--- config.mk ---
export PLATFORM = asap7
export DESIGN_NAME = mac_operand_sequencer
export DESIGN_NICKNAME = d
export VERILOG_FILES = /design/src/rtl/mac_seq_pkg.sv /design/src/rtl/mac_seq_operand_buf.sv /design/src/rtl/mac_operand_sequencer.sv
export SDC_FILE = /design/constraint.sdc
export NUM_CORES = 1
export LEC_CHECK = 0
export BUFFER_PORTS_ARGS = -buffer_cell BUFx2_ASAP7_75t_R
export CAP_MARGIN = 0
export CORE_ASPECT_RATIO = 1.75
export CORE_MARGIN = 0.5
export CORE_UTILIZATION = 40
export CORNER = WC
export CTS_CLUSTER_SIZE = 20
export DETAILED_ROUTE_END_ITERATION = 10
export GPL_ROUTABILITY_DRIVEN = 0
export GPL_TIMING_DRIVEN = 1
export PLACE_DENSITY = 0.61
export SLEW_MARGIN = 20
export SYNTH_ARGS = -nofsm -noshare
export SYNTH_HDL_FRONTEND = slang
export SYNTH_HIERARCHICAL = 1
export SYNTH_MINIMUM_KEEP_SIZE = 0
export SYNTH_SLANG_ARGS = --single-unit
--- constraint.sdc ---
# times in ps, capacitances in fF
create_clock -name clock -period 780 [get_ports clock]
set_input_delay 195 -clock clock [delete_from_list [all_inputs] [get_ports clock]]
set_output_delay 195 -clock clock [all_outputs]
set_load 10 [all_outputs]
--- src/rtl/mac_seq_pkg.sv ---
// Shared types and sizing for the MAC operand sequencer.
package mac_seq_pkg;

  typedef enum logic [2:0] {
    IDLE,
    CLEAR,
    STREAM,
    DRAIN,
    DONE
  } state_e;

  localparam int unsigned DEFAULT_WIDTH = 16;
  localparam int unsigned DEFAULT_DEPTH = 16;

  function automatic int unsigned idx_w(input int unsigned depth);
    return $clog2(depth);
  endfunction

endpackage

--- src/rtl/mac_seq_operand_buf.sv ---
// DEPTH x WIDTH operand register file: one synchronous write port, one combinational read port.
module mac_seq_operand_buf
  import mac_seq_pkg::*;
#(
  parameter int unsigned WIDTH = DEFAULT_WIDTH,
  parameter int unsigned DEPTH = DEFAULT_DEPTH
) (
  input  logic                     clock,
  input  logic                     we,
  input  logic [$clog2(DEPTH)-1:0] waddr,
  input  logic [WIDTH-1:0]         wdata,
  input  logic [$clog2(DEPTH)-1:0] raddr,
  output logic [WIDTH-1:0]         rdata
);

  logic [WIDTH-1:0] mem [DEPTH];

  // Contents are intentionally not reset.
  always_ff @(posedge clock) begin
    if (we) mem[waddr] <= wdata;
  end

  assign rdata = mem[raddr];

endmodule

--- src/rtl/mac_operand_sequencer.sv ---
// Streams one kernel window of activation/weight pairs into the MAC.
// Optional zero-pair skipping is enabled by defining MAC_SEQ_ZERO_SKIP_EN.
module mac_operand_sequencer
  import mac_seq_pkg::*;
#(
  parameter int unsigned WIDTH = DEFAULT_WIDTH,
  parameter int unsigned DEPTH = DEFAULT_DEPTH
) (
  input  logic                     clock,
  input  logic                     reset,
  input  logic                     wr_en,
  input  logic                     wr_sel,
  input  logic [$clog2(DEPTH)-1:0] wr_addr,
  input  logic [WIDTH-1:0]         wr_data,
  input  logic                     start,
  input  logic [$clog2(DEPTH):0]   len,
  input  logic                     mac_busy,
  output logic [WIDTH-1:0]         x,
  output logic [WIDTH-1:0]         y,
  output logic                     mac_valid,
  output logic                     acc_clr,
  output logic                     seq_busy,
  output logic                     done,
  output logic                     err
);

  localparam int unsigned IDX_W = idx_w(DEPTH);
  localparam logic [IDX_W:0] LEN_MAX = (IDX_W + 1)'(DEPTH);

  state_e           state_q;
  logic [IDX_W-1:0] idx_q;
  logic [IDX_W:0]   len_q;
  logic [WIDTH-1:0] act_rd, wgt_rd;
  logic             len_ok, last, skip;

  mac_seq_operand_buf #(
    .WIDTH (WIDTH),
    .DEPTH (DEPTH)
  ) u_act_buf (
    .clock (clock),
    .we    (wr_en && !wr_sel && (state_q == IDLE)),
    .waddr (wr_addr),
    .wdata (wr_data),
    .raddr (idx_q),
    .rdata (act_rd)
  );

  mac_seq_operand_buf #(
    .WIDTH (WIDTH),
    .DEPTH (DEPTH)
  ) u_wgt_buf (
    .clock (clock),
    .we    (wr_en && wr_sel && (state_q == IDLE)),
    .waddr (wr_addr),
    .wdata (wr_data),
    .raddr (idx_q),
    .rdata (wgt_rd)
  );

  assign len_ok = (len != '0) && (len <= LEN_MAX);
  // Compare against len-1 so a full-depth window never needs idx to wrap.
  assign last   = ({1'b0, idx_q} == (len_q - (IDX_W + 1)'(1)));

`ifdef MAC_SEQ_ZERO_SKIP_EN
  assign skip = (act_rd == '0) || (wgt_rd == '0);
`else
  assign skip = 1'b0;
`endif

  always_ff @(posedge clock or negedge reset) begin
    if (!reset) begin
      state_q   <= IDLE;
      idx_q     <= '0;
      len_q     <= '0;
      x         <= '0;
      y         <= '0;
      mac_valid <= 1'b0;
      acc_clr   <= 1'b0;
      seq_busy  <= 1'b0;
      done      <= 1'b0;
      err       <= 1'b0;
    end else begin
      mac_valid <= 1'b0;
      acc_clr   <= 1'b0;
      done      <= 1'b0;
      err       <= 1'b0;
      unique case (state_q)
        IDLE: begin
          if (start) begin
            if (len_ok) begin
              len_q    <= len;
              idx_q    <= '0;
              seq_busy <= 1'b1;
              state_q  <= CLEAR;
            end else begin
              err <= 1'b1;
            end
          end
        end
        CLEAR: begin
          acc_clr <= 1'b1;
          state_q <= STREAM;
        end
        STREAM: begin
          // Skipped pairs advance regardless of mac_busy; x/y keep the last issued pair.
          if (skip || !mac_busy) begin
            if (!skip) begin
              x         <= act_rd;
              y         <= wgt_rd;
              mac_valid <= 1'b1;
            end
            if (last) state_q <= DRAIN;
            else      idx_q   <= idx_q + IDX_W'(1);
          end
        end
        DRAIN: state_q <= DONE;
        DONE: begin
          done     <= 1'b1;
          seq_busy <= 1'b0;
          state_q  <= IDLE;
        end
        default: state_q <= IDLE;
      endcase
    end
  end

endmodule

* Yosys cells after proc, flatten, opt, wreduce, memory -nomap -nowiden
Memory sizes are Yosys's and may differ from the RTL's. A register that Yosys moved wholly into a read port is not among the register bits. Index checks and enable logic that the tools add are counted.
Operators by class: bitwise logic cells 1, multiplexer cells 24, add/subtract/negate cells 2, order comparisons 1, reduce and logical (&&, ||, !) cells 17, equality and inequality tests 10
Operators by type and width (number):
- $mux 4 | 4
- $mux 1 | 13
- $mux 3 | 4
- $pmux 3 s4 | 1
- $ne 2x2->1 const B | 5
- $pmux 4 s2 | 1
- $eq 3x2->1 const B | 2
- $reduce_and 3->1 | 2
- $eq 4x5->1 | 1
- $le 5x5->1 const B | 1
- $logic_and 1x1->1 | 5
- $reduce_and 5->1 | 1
- $reduce_bool 5->1 | 1
- $sub 5x1->5 const B | 1
- $add 4x1->4 const B | 1
- $reduce_and 4->1 | 1
- $reduce_bool 2->1 | 2
- $eq 3x1->1 const B | 1
- $eq 3x3->1 const B | 1
- $logic_not 1->1 | 3
- $logic_not 3->1 | 1
- $pmux 1 s2 | 1
- $reduce_and 2->1 | 1
- $not 1->1 | 1
Word-level totals: register bits 17, memories 2, word-level logic and storage cells 65, bits in writable memories 512, input port bits 31
Memory list:
- u_act_buf.mem | words 16, width 16, rd ports 1, clocked after Yosys merged registers in 1, wr ports 1, line mac_seq_operand_buf.sv:16 | logic [WIDTH-1:0] mem [DEPTH];
- u_wgt_buf.mem | words 16, width 16, rd ports 1, clocked after Yosys merged registers in 1, wr ports 1, line mac_seq_operand_buf.sv:16

* Depth between registers and ports, before layout
Gate-level depths: netlist of the first run.
depth in word-level cells 5, gate-level depth with buffers 10, depth with buffers taken out 7

* By module
Netlist of the first run, hierarchy kept.
By module, submodules not included:
- mac_seq_operand_buf at u_wgt_buf | seq. area each 74.650 µm², area an instance 174.887 µm², cells each 1350, instances 1
- mac_seq_operand_buf at u_act_buf | seq. area each 74.650 µm², area an instance 174.785 µm², cells each 1350, instances 1
- mac_operand_sequencer | seq. area each 18.575 µm², area an instance 33.738 µm², cells each 237, instances 1

* Worst setup path after synthesis of the first run
OpenSTA, ideal clock, no wires.
kind in2reg, start point in wr_sel, end point mem u_act_buf/mem[5][11] (netlist name), stages 8, path slack 255.5 ps, library setup time 28.3 ps, data arrival time 496.1 ps, data required time 751.7 ps, buffers on the path 2, path through INVx1 AND3x1 INVx1 OR5x1 BUFx3 BUFx3 NAND2x1 OA21x2
On the way: cells in the longest elaborated chain, start to end 5
RTL lines:
- start, declared | line mac_operand_sequencer.sv:12 | input logic wr_sel,
- $logic_not 1->1 | line mac_operand_sequencer.sv:41 | .we (wr_en && !wr_sel && (state_q == IDLE)),
- $logic_and 1x1->1 (2 in a row) | line mac_operand_sequencer.sv:41
- $mux 1 | line mac_seq_operand_buf.sv:20 | if (we) mem[waddr] <= wdata;
- $mux 1 (not written as such) | line mac_seq_operand_buf.sv:20
- end, declared | line mac_seq_operand_buf.sv:16
Every way passes these cells.

* Worst setup path in the final report of the first run
start point reg state_q[0], end point mem u_wgt_buf/mem[4][14] (netlist name)
On the way: cells in the longest elaborated chain, start to end 4
RTL lines:
- start, declared | line mac_operand_sequencer.sv:30 | state_e state_q;
- start signal, assigned | line mac_operand_sequencer.sv:72 | state_q <= IDLE;
- start signal, assigned | line mac_operand_sequencer.sv:94 | state_q <= CLEAR;
- start signal, assigned | line mac_operand_sequencer.sv:102 | state_q <= STREAM;
- $logic_not 3->1 | line mac_operand_sequencer.sv:53 | .we (wr_en && wr_sel && (state_q == IDLE)),
- $logic_and 1x1->1 | line mac_operand_sequencer.sv:53
- $mux 1 | line mac_seq_operand_buf.sv:20
- $mux 1 (not written as such) | line mac_seq_operand_buf.sv:20
- end, declared | line mac_seq_operand_buf.sv:16
Every way passes these cells.

==> results by group, run 1 <==
Timing
  – Max-slew violations: 0
  – Setup total negative slack: 0 ps
  – Skew final: about 12 ps
  – Period minus WS final: 662 ps
  – Slew headroom: 22.9%
  – Final setup violation count: 0
  – RSZ-0062 raised after global routing: false
  – Fmax: 1.51 GHz
  – Final worst-path cycle share: 84.9%
  – Slew @ Worst Pin: 247 ps
  – Final Hold Vio Count: 0

Global routing
  – Vias in the first global route: around 22000
  – GRT Total Usage: between 9 and 10%
  – GRT overflow: 0
  – Largest net degree at the start of global routing: 67
  – First-pass GRT wire length: 12.4 mm

Power
  – Leak Pwr: 4670 nW
  – Worst vdd ir: approximately 2.2 mV
  – NetSw: 1.00 mW
  – Total internal power: 2.09 mW
  – Net Sw Frac: between 30% and 40%
  – Comb pwr share: 40.7%
  – Sequential share of power: 44.4%
  – Total power: between 3 and 4 mW
  – Clock share of power: 14.9%
  – PwrDens: 7760 nW/um^2

Synthesis
  – Synth cell types: 35
  – Synth Instances: 2937
  – Area leader, netlist: DFFHQNx1
  – Sequential element share of the synthesized area: 43.8%
  – Synthesis Warnings: 34
  – Top cells by area, synth: DFFHQNx1 (39%), NAND2x1 (14%), OA21x2 (8.7%), OA211x2 (7.8%), AO21x1 (5.1%)
  – Yosys top cell area share: 38.9%
  – Mapped Area: 383 um^2
  – FF+latch count, synth: 561
  – Mean Syn Cell Area: 0.131 um^2

CTS
  – CTS tree: built
  – CTS Buf Count: 34
  – H-tree Lvls: 2
  – Postcts setup bufs: 0
  – Worst-skew pair later-pin latency: 134 ps
  – Hold-fix buffers, CTS: 0
  – Clk slew on worst S/H paths: 23 ps
  – Clock sink count: about 560
  – Maximum root-to-sink buffer count: 3
  – Cts repair resizes: 0
  – CTS root buffer: BUFx8

Setup path
  – CP Class: reg -> reg
  – Slowest-stage cell, CP: DFFASRHQNx1
  – Arrival time at the worst endpoint: about 770 ps
  – Worst setup EP type: register
  – Slowest cell delay on critical path: approximately 110 ps
  – Cell chain of the critical path: AND3x1 -> AND3x1 -> INVx1 -> OR5x1 -> BUFx2 -> BUFx10 -> BUFx6f -> NAND2x1 -> OA21x2
  – Biggest fanout along the worst timing path: 13
  – Crit path top cell by count: AND3x1
  – Kind of start point of the critical path: register
  – Critical Path RT: 884 ps

Finish
  – Most frequent cells in the layout: NAND2x1 (593), DFFHQNx1 (512), OA21x2 (327)
  – Fillers: 4428
  – Commonest non-fill, non-tap cell in the layout: NAND2x1
  – Fraction of layout cells with a size suffix above 1: between 30 and 40%
  – Fin cells: between 3000 and 4000
  – Layout Area Growth over Synthesis: 3.92%
  – # diodes: 0
  – Core Util, Final: 41.9%
  – Nets: 2963

Die
  – Starting Density: 40.3%
  – Row count: 151
  – Height of the die: approximately 42 um
  – Chip width: 24.4 um
  – Die area: 1020 um^2
  – Core ar.: ~950 um^2
  – I/O pins: 68

Route
  – Wire per inst: 2.57 um
  – DR iter-0 viols: 625
  – Antenna Nets Post-Route: 0
  – DRT M2 WL: 3.01 mm
  – Total Wirelength: 8.34 mm
  – Vias per cell: ~7.6
  – Router iterations before antenna repair: 4
  – # DRC: 0
  – WL M4: 421 um
  – Detail Route M3 WL: 4.60 mm
  – Vias: approximately 24000

Hold path
  – Worst hold path class: reg -> reg

Run
  – Max cap viols: 0

Placed design
  – IO buf count: 67
  – Inst Count DP: around 3200
  – Detail Placement HPWL: roughly 5.2 mm

Status
  – Status: complete, no violations
==> worst paths after layout <==
path,startpoint,endpoint,slack [ps],cells after the start
worst min register to register,seq_busy$_DFFE_PN0P_,seq_busy$_DFFE_PN0P_,83,1
worst min-delay path,seq_busy$_DFFE_PN0P_,seq_busy$_DFFE_PN0P_,83,1
worst max-delay path,state_q[0]$_DFFE_PN0P_,u_wgt_buf/mem[4][14]$_DFFE_PP_,118,9
max in group asynchronous,reset,y[15]$_DFFE_PN0P_,538,2
min in group asynchronous,reset,x[12]$_DFFE_PN0P_,87,1
worst max register to register,state_q[0]$_DFFE_PN0P_,u_wgt_buf/mem[4][14]$_DFFE_PP_,118,9
==> metal layers <==
layer  global-route usage (%)  vias up  part of all wire [%]
M2                       19.9    13700                    36
M4                       1.24      147                   5.0
M6                          0        0                     0
M1                          -     9627                     -
M7                          0        -                     0
M3                       22.8     1047                    55
M5                       2.59        0                   3.7
==> layout make-up <==
class / instances / area, um^2 / area share [%]
multi-input combinational: 1807 / 178 / 44.6
clock inverter: 2 / 0.554 / 0.139
tie: 49 / 2.14 / 0.538
tap: 302 / 8.81 / 2.21
clock buffer: 43 / 11.1 / 2.78
sequential: 561 / 168 / 42.1
inverter: 322 / 14.2 / 3.58
timing repair buffer: 157 / 16.0 / 4.00
==> cells by family after synthesis <==
kind of cell | after synthesis | synth area share (%)
AND/OR/NAND/NOR | 924 | 21.9
AO/OA/AOI/OAI | 879 | 24.3
buffers and inverters | 568 | 9.83
flip-flops | 561 | 43.8
XOR/XNOR | 4 | 0.171
other | 1 | 0.0114
==> per-stage QoR <==
| stage | setup WS, ps | instance area (um^2) | hold slack (ps) |
|---|---|---|---|
| final | 118 | 398 | 82.5 |
| after detailed placement | 145 | 382 | 84.2 |
| after global placement | 143 | 381 | 83.5 |
| after floorplan | 256 | 386 | 79.8 |
| after global routing | 102 | 398 | 79.7 |
| after CTS | 142 | 394 | 81.1 |
==> cells in the mapped netlist (all sizes together) <==
master	instances
OR5	11
NAND2	593
AO21	223
AND2	69
AO33	1
DFFHQN	512
OAI21	5
OR4	11
INV	322
NOR2	196
BUF	246
OR2	7
OA33	64
NAND3	1
AND4	7
AND3	21
XNOR2	2
OA21	327
OR3	6
DFFASRHQN	49
OA211	256
TIEHI	1
XOR2	2
AO221	3
AND5	2
==> state kept, by name (all words and copies together), names as in the netlist <==
signal,flops
acc_clr,1
done,1
err,1
idx_q,4
len_q,5
mac_valid,1
seq_busy,1
state_q,3
u_act_buf/mem,256
u_wgt_buf/mem,256
x,16
y,16
==> power by group through the flow <==
stage / clock network [mW] / registers (mW) / logic [mW]
after floorplan: 0 / 1.38 / 1.12
after global placement: 0 / 1.39 / 1.24
after detailed placement: 0 / 1.39 / 1.25
after CTS: 0.467 / 1.37 / 1.26
after global routing: 0.486 / 1.39 / 1.32
final: 0.461 / 1.37 / 1.26
==> critical path, delay by kind of cell, from the launching register on <==
family                 cells  cell delay (ps)
DFF                        1              114
buffers and inverters      4              205
AOI/OAI and AO/OA          1               34
and+or+nand+nor            4              271
Power figures use the tool's default switching activity.
==> run 2: changes to the inputs <==
--- a/config.mk
+++ b/config.mk
@@ -5,6 +5,7 @@
 export SDC_FILE = /design/constraint.sdc
 export NUM_CORES = 1
 export LEC_CHECK = 0
+export ABC_AREA = 1
 export BUFFER_PORTS_ARGS = -buffer_cell BUFx2_ASAP7_75t_R
 export CAP_MARGIN = 0
 export CORE_ASPECT_RATIO = 1.75
@@ -15,7 +16,7 @@
 export DETAILED_ROUTE_END_ITERATION = 10
 export GPL_ROUTABILITY_DRIVEN = 0
 export GPL_TIMING_DRIVEN = 1
-export PLACE_DENSITY = 0.61
+export PLACE_DENSITY = 0.63
 export SLEW_MARGIN = 20
 export SYNTH_ARGS = -nofsm -noshare
 export SYNTH_HDL_FRONTEND = slang
==> constraint.sdc (replaced) <==
# times in ps, capacitances in fF
create_clock -name clock -period 550 [get_ports clock]
set_input_delay 137.5 -clock clock [delete_from_list [all_inputs] [get_ports clock]]
set_output_delay 137.5 -clock clock [all_outputs]
set_load 10 [all_outputs]
==> run 2 against run 1 <==
Wire length up 6.4%. Global-route usage fell by 0.27 points. Non-clock buffer count grew 72. Combinational power grew 56%. Count of clock-buffer cells in the layout decreased by 1. Power grew 59%. Critical path depth is 2 lower. First-iteration DRC count decreased by 64%. Sequential share of layout area shrank 4.3 points. Final area up 12%. Synthesized area increased by 11%. Critical endpoint is now u_act_buf/mem[7][14]$_DFFE_PP_. Largest cell class unchanged. Largest power group unchanged.
==> results by group, run 2 <==
Setup path
  – Slowest cell delay on critical path: 105 ps (-8 ps)
  – Arrival time at the worst endpoint: 617 ps (-150 ps)
  – CP Class: reg -> reg
  – Cell chain of the critical path: NAND2x2 -> NOR2x1 -> AND3x1 -> AND3x4 -> NAND2x2 -> BUFx2 -> OA21x2
  – Slowest-stage cell, CP: DFFASRHQNx1
  – CP bufs+invs: 1 (-3)
  – Biggest fanout along the worst timing path: 31 (+18)
  – Kind of start point of the critical path: register
  – Worst setup EP type: register
  – Crit path top cell by count: NAND2x2
  – Crit-path leading delay family: simple AND/OR/NAND/NOR gates
  – Critical Path RT: 639 ps (-245 ps)

Timing
  – RSZ-0062 raised after global routing: false
  – Final worst-path cycle share: 95.9% (+11 points)
  – Final setup violation count: 0 (unchanged)
  – Max-slew violations: 0 (unchanged)
  – Slew headroom: 26.9% (+4.1 points)
  – Skew final: 10.2 ps (-1.68 ps)
  – Final Hold Vio Count: 0 (unchanged)
  – Fmax: 1.90 GHz (+26%)
  – Hold Slack: 38.3 ps (-44.2 ps)
  – Setup total negative slack: 0 ps (unchanged)
  – Slew @ Worst Pin: 234 ps (-13.1 ps)
  – Period minus WS final: 527 ps (-135 ps)

Route
  – Antenna Nets Post-Route: 0 (unchanged)
  – Total Wirelength: 8.87 mm (+6.4%)
  – Router iterations before antenna repair: 3 (-1)
  – Vias per cell: 7.31 (-3.2%)
  – # DRC: 0 (unchanged)
  – Wire per inst: 2.56 um (-0.46%)
  – Vias: 25400 (+3.5%)
  – DR iter-0 viols: 228 (-64%)

Synthesis
  – Async S/R FF share, synth: 8.73% (unchanged)
  – Synthesis Warnings: 34 (unchanged)
  – Area leader, netlist: DFFHQNx1
  – Top cells by area, synth: DFFHQNx1 (35%), NAND2x1 (14%), OAI21x1 (13%), AOI21x1 (9.3%), DFFASRHQNx1 (4.4%)
  – Most frequent cell after synthesis: NAND2x1
  – Mean Syn Cell Area: 0.137 um^2 (+5.0%)
  – Synth cell types: 39 (+11%)
  – Sequential element share of the synthesized area: 39.4% (-4.4 points)
  – Commonest cells post-synth: NAND2x1 (706), DFFHQNx1 (512), OAI21x1 (492)
  – Synth Instances: 3111 (+5.9%)
  – Mapped Area: 426 um^2 (+11%)
  – Primary FF master, synth: DFFHQNx1
  – FF+latch count, synth: 561 (unchanged)
  – Yosys top cell area share: 35.0% (-3.9 points)

Power
  – Net Sw Frac: 36.6% (+4.2 points)
  – NetSw: 1.80 mW (+79%)
  – Total power: 4.91 mW (+59%)
  – Total internal power: 3.11 mW (+49%)
  – Worst vdd ir: 4.12 mV (+86%)
  – Clock share of power: 16.8% (+1.9 points)
  – Leak Pwr: 5230 nW (+12%)
  – Sequential share of power: 43.3% (-1.1 points)
  – Comb pwr share: 39.8% (-0.9 points)
  – PwrDens: 11100 nW/um^2 (+42%)

Global routing
  – Largest net degree at the start of global routing: 44 (-34%)
  – First-pass GRT wire length: 13.5 mm (+8.3%)
  – Vias in the first global route: 23500 (+5.6%)
  – GRT Total Usage: 9.43% (-0.27 points)
  – GRT overflow: 0 (unchanged)

Hold path
  – Worst hold path class: in -> async

Finish
  – Largest registers: u_act_buf/mem (256), u_wgt_buf/mem (256)
  – Fraction of layout cells with a size suffix above 1: 19.3% (-13 points)
  – Most frequent cells in the layout: NAND2x1 (706), DFFHQNx1 (512), OAI21x1 (492)
  – Layout Area Growth over Synthesis: 4.18%
  – Fillers: 5153 (+16%)
  – Multi-input logic area: 222 um^2 (+25%)
  – Nets: 3173 (+7.1%)
  – Commonest non-fill, non-tap cell in the layout: NAND2x1
  – # diodes: 0 (unchanged)
  – Flip-flop and latch area: 168 um^2 (unchanged)

Die
  – Row count: 159 (+5.3%)
  – Core ar.: 1060 um^2 (+11%)
  – Die area: 1130 um^2 (+11%)
  – Chip width: 25.7 um (+5.2%)
  – Height of the die: 44.2 um (+5.3%)
  – Starting Density: 40.3% (about the same)
  – I/O pins: 68 (unchanged)

CTS
  – Worst-skew pair later-pin latency: 111 ps (-22 ps)
  – CTS Buf Count: 34 (unchanged)
  – Clock sink count: 561 (unchanged)
  – Hold-fix buffers, CTS: 0 (unchanged)
  – Cts repair resizes: 0 (unchanged)
  – CTS tree: built
  – Clk slew on worst S/H paths: 21 ps (-2 ps)
  – Postcts setup bufs: 0 (unchanged)
  – Maximum root-to-sink buffer count: 3 (unchanged)
  – CTS root buffer: BUFx16f
  – H-tree Lvls: 2 (unchanged)

Placed design
  – IO buf count: 67 (unchanged)
  – Detail Placement HPWL: 6.36 mm (+22%)

Status
  – Status: complete, no violations

Run
  – Max cap viols: 0 (unchanged)
[run 2: per-stage QoR]
stage / setup WS (ps) / instance area, um^2 / utilization, % / std cells
final: 22.5 / 444 / 42.0 / 3468
after global routing: 0.748 / 444 / 42.0 / 3468
after CTS: 17.8 / 444 / 42.0 / 3468
after detailed placement: 20.1 / 428 / 40.5 / 3424
after global placement: 16.9 / 428 / 40.5 / 3422
after floorplan: 68.8 / 429 / - / 3159
[run 2: routing by layer]
metal  up-vias  wire length, um  GRT usage [%]  share of wire [%]
M2       14500             3190           19.1                 36
M6           0                0              0                  0
M3         606             5220           23.4                 59
M5           0              167           1.48                1.9
M1       10100                -              -                  -
M7           -                0              0                  0
M4         109              292          0.994                3.3
[run 2: logic make-up after synthesis]
kind of cell,share of synthesized area [%]
AND/OR/NAND/NOR,23.5
AO/OA/AOI/OAI,28.1
flip-flops,39.4
buffers and inverters,8.66
XOR/XNOR,0.349
other,0.0103
[run 2: layout make-up]
cell class              count  share of cell area [%]
multi-input cells        2156                    49.9
tie cells                  49                   0.482
repair buffers            229                    4.96
well taps                 318                    2.09
inverters                 111                    1.24
clock inverters             2                   0.125
flip-flops and latches    561                    37.8
clock buffers              42                    3.44
[run 2: final timing paths]
kind                       cells after the start  slack [ps]                              to                     startpoint
setup / recovery                               7          23  u_act_buf/mem[7][14]$_DFFE_PP_         state_q[0]$_DFFE_PN0P_
min in group clock                             2          54                   err$_DFF_PN0_                          start
setup reg to reg                               7          23  u_act_buf/mem[7][14]$_DFFE_PP_         state_q[0]$_DFFE_PN0P_
hold / removal                                 1          38               y[11]$_DFFE_PN0P_                          reset
max in group asynchronous                      2         391                x[9]$_DFFE_PN0P_                          reset
hold reg to reg                                1          75   u_act_buf/mem[2][7]$_DFFE_PP_  u_act_buf/mem[2][7]$_DFFE_PP_
[run 2: worst reg2reg max path, stage by stage (launching register included)]
cell	delay, ps
DFFASRHQNx1	105
NAND2x2	32
NOR2x1	39
AND3x1	61
AND3x4	60
NAND2x2	105
BUFx2	70
OA21x2	32
[run 2: power by group through the flow]
stage	registers (mW)	logic (mW)	clock network, mW
2_1_floorplan	2.13	1.73	0
3_3_place_gp	2.16	1.96	0
3_5_place_dp	2.16	1.97	0
4_1_cts	2.13	1.98	0.837
5_1_grt	2.16	2.06	0.862
6_report	2.13	1.96	0.826
